**config.mk**
```make
export PLATFORM = asap7
export DESIGN_NAME = secuenciador_registro
export DESIGN_NICKNAME = d
export VERILOG_FILES = /design/src/rtl/secuenciador_registro_pkg.sv /design/src/rtl/secuenciador_registro.sv
export SDC_FILE = /design/constraint.sdc
export NUM_CORES = 1
export LEC_CHECK = 0
export BUFFER_PORTS_ARGS = -buffer_cell BUFx2_ASAP7_75t_R
export CAP_MARGIN = 10
export CORE_ASPECT_RATIO = 0.6
export CORE_MARGIN = 1.2
export CORE_UTILIZATION = 40
export CORNER = TC
export DETAILED_ROUTE_END_ITERATION = 8
export GPL_ROUTABILITY_DRIVEN = 1
export PLACE_DENSITY = 0.65
export SETUP_SLACK_MARGIN = 30.0
export SYNTH_ARGS = -nofsm -noshare
export SYNTH_HDL_FRONTEND = slang
export SYNTH_SLANG_ARGS = --single-unit
```
**constraint.sdc**
```tcl
# times in ps, capacitances in fF
create_clock -name clk -period 721 [get_ports clk]
set_input_delay 72.1 -clock clk [delete_from_list [all_inputs] [get_ports clk]]
set_output_delay 72.1 -clock clk [all_outputs]
set_load 10 [all_outputs]
```
**src/rtl/secuenciador_registro_pkg.sv**
```systemverilog
// Shared sizing, state encoding and index helper for the capture/playback sequencer.
package secuenciador_registro_pkg;

    localparam int N_DEF   = 32;
    localparam int TMO_DEF = 4;
    localparam int IDX_W   = $clog2(N_DEF);
    localparam int CNT_W   = IDX_W + 1;
    localparam int DATA_W  = 16;

    typedef enum logic [2:0] {
        IDLE,
        SNAP,
        LEER,
        ESPERA,
        SALIDA
    } state_t;

    // Circular successor of a store index for a buffer of depth n.
    function automatic logic [IDX_W-1:0] idx_siguiente(input logic [IDX_W-1:0] idx, input int n);
        return (idx == IDX_W'(n - 1)) ? '0 : idx + IDX_W'(1);
    endfunction

endpackage

```
**src/rtl/secuenciador_registro.sv**
```systemverilog
// Capture/playback sequencer for an external circular register store: forwards captures
// as write strobes and replays the stored samples oldest-first through a valid/ready port.
module secuenciador_registro
    import secuenciador_registro_pkg::*;
#(
    parameter int N   = N_DEF,
    parameter int TMO = TMO_DEF
) (
    input  logic              clk,
    input  logic              reset_n,
    input  logic              cap_valid,
    input  logic [DATA_W-1:0] cap_dato,
    output logic              cap_ready,
    input  logic              play_start,
    input  logic              play_abort,
    output logic              out_valid,
    output logic [DATA_W-1:0] out_dato,
    input  logic              out_ready,
    output logic              play_busy,
    output logic              play_done,
    output logic              err_lectura,
    output logic              reg_iniciar,
    output logic [DATA_W-1:0] reg_dato,
    output logic              leer_ahora,
    output logic [IDX_W-1:0]  leer_index,
    input  logic [IDX_W-1:0]  reg_posicion,
    input  logic [CNT_W-1:0]  reg_contador,
    input  logic [DATA_W-1:0] leer_data,
    input  logic              valor_leer_listo
);

    localparam int               TMO_W    = (TMO > 1) ? $clog2(TMO) : 1;
    localparam logic [TMO_W-1:0] TMO_LAST = TMO_W'(TMO - 1);
    localparam logic [CNT_W-1:0] CNT_FULL = CNT_W'(N);

    state_t            r_state, w_state_next;
    logic              r_pending, w_pending_next;
    logic [CNT_W-1:0]  r_restante, w_restante_next;
    logic [IDX_W-1:0]  r_idx, w_idx_next;
    logic [TMO_W-1:0]  r_tmo_cnt, w_tmo_cnt_next;
    logic              r_out_valid, w_out_valid_next;
    logic [DATA_W-1:0] r_out_dato, w_out_dato_next;
    logic              r_play_done, w_play_done_next;
    logic              r_err, w_err_next;
    logic              r_cap_ready;
    logic              r_reg_iniciar;
    logic [DATA_W-1:0] r_reg_dato;
    logic              w_cap_acc;
    logic              w_pend_eff;

    // cap_ready is registered so it stays low while reset is held and rises one edge later.
    assign w_cap_acc  = cap_valid && r_cap_ready;
    assign w_pend_eff = r_pending || play_start;

    always_comb begin
        // NOTE: every next-state signal gets a default first, so no path leaves one unassigned (no latch).
        w_state_next     = r_state;
        w_pending_next   = r_pending;
        w_restante_next  = r_restante;
        w_idx_next       = r_idx;
        w_tmo_cnt_next   = r_tmo_cnt;
        w_out_valid_next = r_out_valid;
        w_out_dato_next  = r_out_dato;
        w_play_done_next = 1'b0;
        w_err_next       = r_err;

        if (r_state != IDLE && play_abort) begin
            w_state_next     = IDLE;
            w_out_valid_next = 1'b0;
            w_pending_next   = 1'b0;
        end else begin
            unique case (r_state)
                IDLE: begin
                    // A write still in flight must land in the store before the count is snapshotted.
                    if (w_pend_eff && !cap_valid && !r_reg_iniciar) begin
                        w_state_next   = SNAP;
                        w_pending_next = 1'b0;
                    end else begin
                        w_pending_next = w_pend_eff;
                    end
                end
                SNAP: begin
                    w_restante_next = reg_contador;
                    w_idx_next      = (reg_contador < CNT_FULL) ? '0 : reg_posicion;
                    if (reg_contador == '0) begin
                        w_state_next     = IDLE;
                        w_play_done_next = 1'b1;
                    end else begin
                        w_state_next = LEER;
                    end
                end
                LEER: begin
                    w_tmo_cnt_next = '0;
                    w_state_next   = ESPERA;
                end
                ESPERA: begin
                    if (valor_leer_listo) begin
                        w_out_dato_next  = leer_data;
                        w_out_valid_next = 1'b1;
                        w_state_next     = SALIDA;
                    end else if (r_tmo_cnt == TMO_LAST) begin
                        w_err_next   = 1'b1;
                        w_state_next = IDLE;
                    end else begin
                        w_tmo_cnt_next = r_tmo_cnt + TMO_W'(1);
                    end
                end
                SALIDA: begin
                    if (out_ready) begin
                        w_out_valid_next = 1'b0;
                        w_restante_next  = r_restante - CNT_W'(1);
                        if (r_restante == CNT_W'(1)) begin
                            w_state_next     = IDLE;
                            w_play_done_next = 1'b1;
                        end else begin
                            w_idx_next   = idx_siguiente(r_idx, N);
                            w_state_next = LEER;
                        end
                    end
                end
                default: w_state_next = IDLE;
            endcase
        end
    end

    always_ff @(posedge clk) begin
        // NOTE: sequential state uses non-blocking assignments so all registers update from pre-edge values.
        if (!reset_n) begin
            r_state       <= IDLE;
            r_pending     <= 1'b0;
            r_restante    <= '0;
            r_idx         <= '0;
            r_tmo_cnt     <= '0;
            r_out_valid   <= 1'b0;
            r_out_dato    <= '0;
            r_play_done   <= 1'b0;
            r_err         <= 1'b0;
            r_cap_ready   <= 1'b0;
            r_reg_iniciar <= 1'b0;
            r_reg_dato    <= '0;
        end else begin
            r_state       <= w_state_next;
            r_pending     <= w_pending_next;
            r_restante    <= w_restante_next;
            r_idx         <= w_idx_next;
            r_tmo_cnt     <= w_tmo_cnt_next;
            r_out_valid   <= w_out_valid_next;
            r_out_dato    <= w_out_dato_next;
            r_play_done   <= w_play_done_next;
            r_err         <= w_err_next;
            r_cap_ready   <= (w_state_next == IDLE);
            r_reg_iniciar <= w_cap_acc;
            if (w_cap_acc) begin
                r_reg_dato <= cap_dato;
            end
        end
    end

    assign cap_ready   = r_cap_ready;
    assign out_valid   = r_out_valid;
    assign out_dato    = r_out_dato;
    assign play_busy   = (r_state != IDLE);
    assign play_done   = r_play_done;
    assign err_lectura = r_err;
    assign reg_iniciar = r_reg_iniciar;
    assign reg_dato    = r_reg_dato;
    assign leer_ahora  = (r_state == LEER);
    assign leer_index  = (r_state == LEER) ? r_idx : '0;

    a_strobes_exclusive: assert property (@(posedge clk) disable iff (!reset_n)
        !(leer_ahora && reg_iniciar));

    a_out_hold: assert property (@(posedge clk) disable iff (!reset_n)
        (out_valid && !out_ready && !play_abort) |=> (out_valid && $stable(out_dato)));

endmodule

```
* Word-level counts from Yosys, hierarchy flattened
Cells that the tools add are included.
** Word-level totals
- Bits of input ports :: 50
- Logic and storage cells :: 79
- Flip-flop bits (word level) :: 54
- Output and inout bits :: 44
** Cells by class
- $add $sub $neg :: 3
- Reductions and logical operators :: 21
- Equality and inequality tests :: 12
- Mux-type cells :: 27
- $lt $le $gt $ge :: 1
- Bitwise gates (word level) :: 3
** Operators with widths (number)
- 5-bit 2-to-1 mux :: 5
- 3-bit 2-to-1 mux :: 5
- 3-bit case mux with 5 select lines :: 1
- 6-bit case mux with 2 select lines :: 1
- 4-bit AND reduction :: 3
- 2-bit != test (second input constant) :: 5
- 5-bit case mux with 2 select lines :: 1
- 3-bit AND reduction :: 3
- 2-bit 2-to-1 mux :: 4
- 3-bit by 2-bit == test with 1-bit output (second input constant) :: 2
- 6-bit by 1-bit == test with 1-bit output (second input constant) :: 1
- 3-bit zero test :: 2
- 6-bit zero test :: 1
- 6-bit < comparator (second input constant) :: 1
- 1-bit 2-to-1 mux :: 6
- 6-bit 2-to-1 mux :: 1
- 2-bit nonzero test :: 3
- 6-bit by 1-bit subtractor with 6-bit output (second input constant) :: 1
- 5-bit by 1-bit adder with 5-bit output (second input constant) :: 1
- 5-bit == test (second input constant) :: 1
- 1-bit logical AND :: 4
- 1-bit case mux with 2 select lines :: 2
- 2-bit case mux with 2 select lines :: 1
- 3-bit by 1-bit == test with 1-bit output (second input constant) :: 1
- other kinds (8) :: 11

* Depth between registers and ports, before layout
Gate-level depths: netlist (run 1).
- Depth after elaboration :: 7
- Mapped depth :: 7
- Depth with buffers taken out :: 5

* Worst setup path before layout (run 1)
No wires, ideal clock.
- Kind :: register to output
- Start point :: reg r_state[0]
- End point :: out leer_index[0]
- Path buffers :: 2
- Path slack :: 452.7 ps
- Required time :: 648.9 ps
- Stages on the path, launching flop included :: 6
- Data arrival time :: 196.2 ps
- Path through :: DFFHQNx1 -> BUFx6f -> INVx2 -> OR3x1 -> BUFx2 -> NOR2x1
** On the way
- Word-level cells in the longest chain between the ends :: 2
** Ends and longest elaborated chain
- start, declared :: RTL line secuenciador_registro.sv:36 : state_t r_state, w_state_next;
- start signal, assigned :: RTL line secuenciador_registro.sv:142 : r_state <= w_state_next;
- 3-bit by 2-bit == test with 1-bit output :: RTL line secuenciador_registro.sv:168 : assign leer_index = (r_state == LEER) ? r_idx : '0;
- 5-bit 2-to-1 mux :: RTL line secuenciador_registro.sv:168
- end, declared :: RTL line secuenciador_registro.sv:25 : output logic [IDX_W-1:0] leer_index,
No other way between the ends.

* Final worst setup path (run 1)
- Start point :: reg r_state[2]
- End point :: out leer_index[1]
The elaborated chain is that of the path after synthesis.

==> results.md, run 1 <==
* Critical Path RT at 649 ps
* Crit path cell chain: INVx8 -> OR3x1 -> NOR2x1 -> BUFx2
* Final Skew at 6.37 ps
* Largest family of logic cells by synthesized area: compound AO/OA/AOI/OAI gates
* Final ANT Viol Nets at 0
* CTS Hold Bufs at 0
* Die area at 154 um2
* Critical path peak fanout at 9
* Postcts setup bufs at 0
* Buf/Inv on CP at 2
* Setup TNS Final at 0 ps
* GRT Total Usage at 7.02%
* Compound-cell area share of the yosys netlist at 28.3%
* Syn Nets at 361
* Final #Nets at 444
* Synthesized area at 39.7 um2
* Placed cell area at 46.0 um2
* CTS resizes at 0
* Post-synthesis simple-gate area fraction at 19.3%
* Slew @ Worst Pin at 158 ps
* Max incr delay on CP at 106 ps
* Slowest CP cell: DFFHQNx1
* Post-synth top area share at 39.6%
* Synthesis-to-finish area growth at 19.3%
* Synth cell types at 32
* GP Congestion at 0.538
* WL final at 878 um
* Synthesized-area fraction occupied by xor and xnor cells at 0.808%
* I/O Buffers at 93
* Syn. warnings at 1
* Adder-Cell Fraction of Synth Area at 0%
* Critical Path AT at 306 ps
* Post-synthesis sequential area ratio at 39.6%
* Startpoint Class: flip-flop
* DP HPWL at 659 um
* Worst hold slack at 35.8 ps
* Kind of end point of the critical path: output port
* Synth top area cells: DFFHQNx1 (40%), OA211x2 (11%), NAND2x1 (5.9%)
* Clk sinks at 54
* First-pass GRT wire length at 1410 um
* Total CTS buffers at 5
* Synth area leader: DFFHQNx1
* Detailed-route DRC error count at 0
* Drt first pass iters at 3
* Final hold vios at 0
* Crit path time final at 378 ps
* Final Cycle Share at 52.4%
* Max Slew Vio Count at 0
* Power Dens Cells at 4630 nW/um2
* CTS clk-pin slew, worst paths at 36 ps
* Largest net degree at the start of global routing at 49
* Routed wire per std cell at 1.95 um
* Share of cells above drive strength 1 at 46.1%
* 1st-iter DRT viols at 96
* RSZ-0062 raised after global routing: false
* Static leakage at 45.7 nW
* Max-slew headroom at 50.7%
* TritonCTS clock tree: done
* Vias per inst at 6.83
* HP Class: primary input to flip-flop
* Vias in the first global route at 2852
* Kind of critical path: flip-flop to output port
* Outcome: completed
* Synth Instances at 311
* IO Pins at 94
* Ant diodes at 0
* Clk root buf: BUFx4
* Max Cap Violations at 0
* Finished Cell Area at 47.4 um2
* Die width at 15.3 um
* Starting Density at 41.0%
* Final setup violation count at 0
* Row count at 28
* Via count at 3079
* Htree depth at 2
* Avg Inst Size Synth at 0.128 um2
* Core region area at 96.8 um2
* Total congestion overflow at 0
* Worst-skew pair later-pin latency at 63 ps
* Clk buf depth at 2
* F_max at 2.65 GHz
* CP delay by family, top: flip-flops
* Vert. Die Dim at 10.1 um
* Max IR drop VDD at 1.17 mV
* FF+latch count, synth at 54
## cell families (layout without fill, tap and decap cells)
kind of cell,after synthesis,count (layout)
flops,54,54
compound gates,103,103
buf+inv,72,156
xor+xnor,2,2
simple gates,80,80
## state kept, by name (all words and copies together), names as in the netlist
name,cells
r_idx,5
out_dato,16
cap_ready,1
out_valid,1
reg_iniciar,1
err_lectura,1
r_pending,1
r_state,3
reg_dato,16
r_restante,6
r_tmo_cnt,2
play_done,1
## through the flow
stage	cells	utilization [%]	power (mW)	setup slack, ps
global route	451	49.0	0.226	333
floorplan	311	-	0.152	453
global placement	443	47.6	0.163	419
finish	451	49.0	0.219	343
detailed placement	443	47.6	0.163	415
CTS	451	49.0	0.220	343
## layer usage
layer	GRT usage, %	share of wire, %	wire length (um)	vias up
M2	18.1	44	390	1585
M7	0	0	0	-
M1	-	-	-	1226
M5	2.42	5.8	51	0
M3	11.1	38	333	213
M4	2.99	12	102	55
M6	0	0	0	0
## report_power, final
group	switching [mW]	internal, mW
clock	0.0322	0.0284
sequential	0.00421	0.0966
combinational	0.0351	0.0228
## cell usage after synthesis
cell       n
NAND2x1   27
OR2x2      1
NOR2x1     6
OR4x1      3
NOR3x1     1
OA211x2   39
OR3x1      7
AND4x2     1
NAND2x2    1
INVx2      1
OA21x2    16
AO32x1     6
BUFx12f    3
OR2x4      1
OA33x2     1
OAI21x1    9
AO21x1    25
BUFx3      1
BUFx2     10
AND2x4     3
AND2x2    11
BUFx6f     4
XOR2x2     2
AND4x1     3
INVx6      1
AND3x1    14
AND5x2     1
AOI21x1    5
INVx8      1
INVx1     51
DFFHQNx1  54
AOI221x1   2
## final timing paths
check | cells past startpoint | start | endpoint | slack [ps]
worst max-delay path | 4 | r_state[2]$_SDFF_PN0_ | leer_index[1] | 343
worst min-delay path | 2 | cap_dato[15] | reg_dato[15]$_SDFFE_PN0P_ | 36
worst max register to register | 5 | r_state[2]$_SDFF_PN0_ | cap_ready$_SDFF_PN0_ | 416
worst min register to register | 2 | err_lectura$_SDFFE_PN0P_ | err_lectura$_SDFFE_PN0P_ | 64
## final cells by class
cell class	count	area, um2
repair buffers	94	6.87
multi-input cells	185	19.2
inverters	54	2.55
fillers	542	49.4
well taps	56	1.63
clock inverters	2	0.423
clock buffers	6	0.948
flip-flops and latches	54	15.7
## placed cells by master (no fill, tap or decap), drive strengths merged
cell and n:
BUF 100, INV 55, DFFHQN 54, OA211 39, NAND2 28, AO21 25, OA21 16, AND3 14
AND2 14, OAI21 9, OR3 7, NOR2 6, AO32 6, AOI21 5, AND4 4, OR4 3
AOI221 2, XOR2 2, OR2 2, NOR3 1, AND5 1, OA33 1, CKINVDC 1
Note: power is estimated with default switching activity, not from simulation.
==> inputs of run 2 (changes only) <==
--- a/config.mk
+++ b/config.mk
@@ -5,6 +5,7 @@
 export SDC_FILE = /design/constraint.sdc
 export NUM_CORES = 1
 export LEC_CHECK = 0
+export ABC_AREA = 1
 export BUFFER_PORTS_ARGS = -buffer_cell BUFx2_ASAP7_75t_R
 export CAP_MARGIN = 10
 export CORE_ASPECT_RATIO = 0.6
==> constraint.sdc (replaced) <==
# times in ps, capacitances in fF
create_clock -name clk -period 380 [get_ports clk]
set_input_delay 38 -clock clk [delete_from_list [all_inputs] [get_ports clk]]
set_output_delay 38 -clock clk [all_outputs]
set_load 10 [all_outputs]
==> results.md, run 2 <==
* Outcome: completed (unchanged)
* Starting Density at 41.9% (was 41.0%)
* Syn Nets at 386 (was 361)
* Clk root buf: BUFx4 (unchanged)
* GP Congestion at 0.545 (was 0.538)
* Row count at 28 (unchanged)
* Clk buf depth at 2 (unchanged)
* HP Class: primary input to flip-flop (unchanged)
* Core region area at 99.2 um2 (was 96.8 um2)
* Via count at 3061 (was 3079)
* Critical path peak fanout at 6 (was 9)
* Final core utilization at 52.1% (was 49.0%)
* Synthesized area at 41.6 um2 (was 39.7 um2)
* Vias in the first global route at 2906 (was 2852)
* Commonest non-fill, non-tap cell in the layout: BUFx2 (unchanged)
* Synthesized-area fraction occupied by xor and xnor cells at 0.771% (was 0.808%)
* Startpoint Class: flip-flop (unchanged)
* Final Cycle Share at 84.0%
* Final hold vios at 0 (unchanged)
* Postcts setup bufs at 0 (unchanged)
* Drt first pass iters at 2 (was 3)
* Crit path time final at 319 ps
* Kind of end point of the critical path: output port (unchanged)
* Synth area leader: DFFHQNx1 (unchanged)
* Critical Path AT at 281 ps (was 306 ps)
* Max Slew Vio Count at 0 (unchanged)
* Adder-Cell Fraction of Synth Area at 0% (unchanged)
* Tot Pwr at 0.458 mW (was 0.219 mW)
* Synth Instances at 336 (was 311)
* Syn. warnings at 1 (unchanged)
* Post-synth top area share at 37.8% (was 39.6%)
* Htree depth at 2 (unchanged)
* Final setup violation count at 0 (unchanged)
* Worst hold slack at 5.48 ps (was 35.8 ps)
* CTS resizes at 0 (unchanged)
* Max-slew headroom at 54.8% (was 50.7%)
* Largest net degree at the start of global routing at 34 (was 49)
* CTS clk-pin slew, worst paths at 31 ps (was 36 ps)
* Vert. Die Dim at 10.3 um (was 10.1 um)
* Worst-skew pair later-pin latency at 60 ps (was 63 ps)
* Power Dens Cells at 8860 nW/um2 (was 4630 nW/um2)
* Detailed-route DRC error count at 0 (unchanged)
* Post-synth top flop: DFFHQNx1 (unchanged)
* Total CTS buffers at 5 (unchanged)
* RSZ-0062 raised after global routing: false (unchanged)
* Post-synthesis simple-gate area fraction at 24.4% (was 19.3%)
* F_max at 3.13 GHz
* Placed cell area at 49.3 um2 (was 46.0 um2)
* Die width at 15.6 um (was 15.3 um)
* Final Skew at 3.81 ps (was 6.37 ps)
* FF+latch count, synth at 54 (unchanged)
* GRT Total Usage at 6.80% (was 7.02%)
* Vias per inst at 6.11 (was 6.83)
* Kind of critical path: flip-flop to output port (unchanged)
* 1st-iter DRT viols at 106 (was 96)
* Finished Cell Area at 51.7 um2 (was 47.4 um2)
* Critical Path RT at 342 ps (was 649 ps)
* Static leakage at 48.2 nW (was 45.7 nW)
* DP HPWL at 693 um (was 659 um)
* Max Cap Violations at 0 (unchanged)
* First-pass GRT wire length at 1430 um (was 1410 um)
* Routed wire per std cell at 1.75 um (was 1.95 um)
* TritonCTS clock tree: done (unchanged)
* Compound-cell area share of the yosys netlist at 27.3% (was 28.3%)
* Top-count cell post-synth: INVx1 (was DFFHQNx1)
* Ant diodes at 0 (unchanged)
* Synthesis-to-finish area growth at 24.3% (was 19.3%)
* Post-synthesis sequential area ratio at 37.8% (was 39.6%)
* Asr flop ratio synth at 0% (unchanged)
* Clk sinks at 54 (unchanged)
* Synth top area cells: DFFHQNx1 (38%), AOI21x1 (9.3%), NAND2x1 (8.6%) (was DFFHQNx1 (40%), OA211x2 (11%), NAND2x1 (5.9%))
* Slew @ Worst Pin at 144 ps (was 158 ps)
* Final #Nets at 494 (was 444)
* Largest family of logic cells by synthesized area: compound AO/OA/AOI/OAI gates (unchanged)
* Final ANT Viol Nets at 0 (unchanged)
* IO Pins at 94 (unchanged)
* Die area at 160 um2 (was 154 um2)
* Most frequent cells in the layout: BUFx2 (109), INVx1 (60), DFFHQNx1 (54) (was BUFx2 (93), DFFHQNx1 (54), INVx1 (51))
* I/O Buffers at 93 (unchanged)
* Share of cells above drive strength 1 at 43.1% (was 46.1%)
* Total congestion overflow at 0 (unchanged)
* Synth cell types at 28 (was 32)
* Top cells by instance count after synthesis: INVx1 (60), DFFHQNx1 (54), NAND2x1 (41), AOI21x1 (33), NOR2x1 (24) (was DFFHQNx1 (54), INVx1 (51), OA211x2 (39), NAND2x1 (27), AO21x1 (25))
* Avg Inst Size Synth at 0.124 um2 (was 0.128 um2)
* Setup TNS Final at 0 ps (unchanged)
* WL final at 878 um (unchanged)
* Max IR drop VDD at 2.90 mV (was 1.17 mV)
run 2: cell types whose count changed after synthesis, moves of 7 or more:
cell	previous run	this run
AOI21x1	5	33
OA211x2	39	16
AO21x1	25	6
NOR2x1	6	24
NAND2x1	27	41
AND3x1	14	4
INVx1	51	60
OA21x2	16	23
run 2: final cells by class:
cell class                 instances  area (um2)
timing repair buffer             114        8.44
tap                               56        1.63
clock buffer                       7        1.15
clock inverter                     1       0.102
fill                             554        47.5
sequential                        54        15.7
multi-input combinational        206        21.8
inverter                          63        2.81
run 2: through the flow:
step | setup WS, ps | std cells
finish | 60.9 | 501
global route | 43.1 | 501
CTS | 57.6 | 501
detailed placement | 70.9 | 477
global placement | 74.8 | 477
floorplan | 111 | 336
run 2: worst paths after layout:
path                             from                        to  slack (ps)  cells past startpoint
max reg2reg     r_state[1]$_SDFF_PN0_  out_dato[6]$_SDFFE_PN0P_          67                      7
max             r_state[0]$_SDFF_PN0_             leer_index[3]          61                      4
min reg2reg  err_lectura$_SDFFE_PN0P_  err_lectura$_SDFFE_PN0P_          67                      2
min                       cap_dato[8]  reg_dato[8]$_SDFFE_PN0P_           5                      2
run 2: cell families (layout without fill, tap and decap cells):
| kind of cell | count (synthesis) | after routing |
|---|---|---|
| AOI/OAI and AO/OA | 100 | 100 |
| buffers and inverters | 76 | 185 |
| xor gates and xnor gates | 2 | 2 |
| DFF | 54 | 54 |
| and+or+nand+nor | 104 | 104 |
run 2: report_power, final:
part / switching (mW) / total (mW) / leakage [nW] / internal, mW
sequential: 0.0110 / 0.199 / 11.9 / 0.188
combinational: 0.0904 / 0.139 / 34.5 / 0.0487
clock: 0.0568 / 0.120 / 1.75 / 0.0628
run 2: per-layer routing:
metal	vias up	routed length, um	track usage [%]
M7	-	0	0
M6	0	0	0
M5	0	43	2.27
M4	56	70	2.63
M3	161	345	11.3
M2	1558	418	17.2
M1	1286	-	-
run 2: what timing repair did:
action	CTS	global route
hold endpoints to repair	16	0
endpoints found under the setup margin	0	0
hold buffers	16	0
run 2: critical path, cell delays in order, from the launching register on:
cell and delay, ps:
DFFHQNx1 83, INVx1 37, NOR2x1 34, AND2x2 30
BUFx2 35
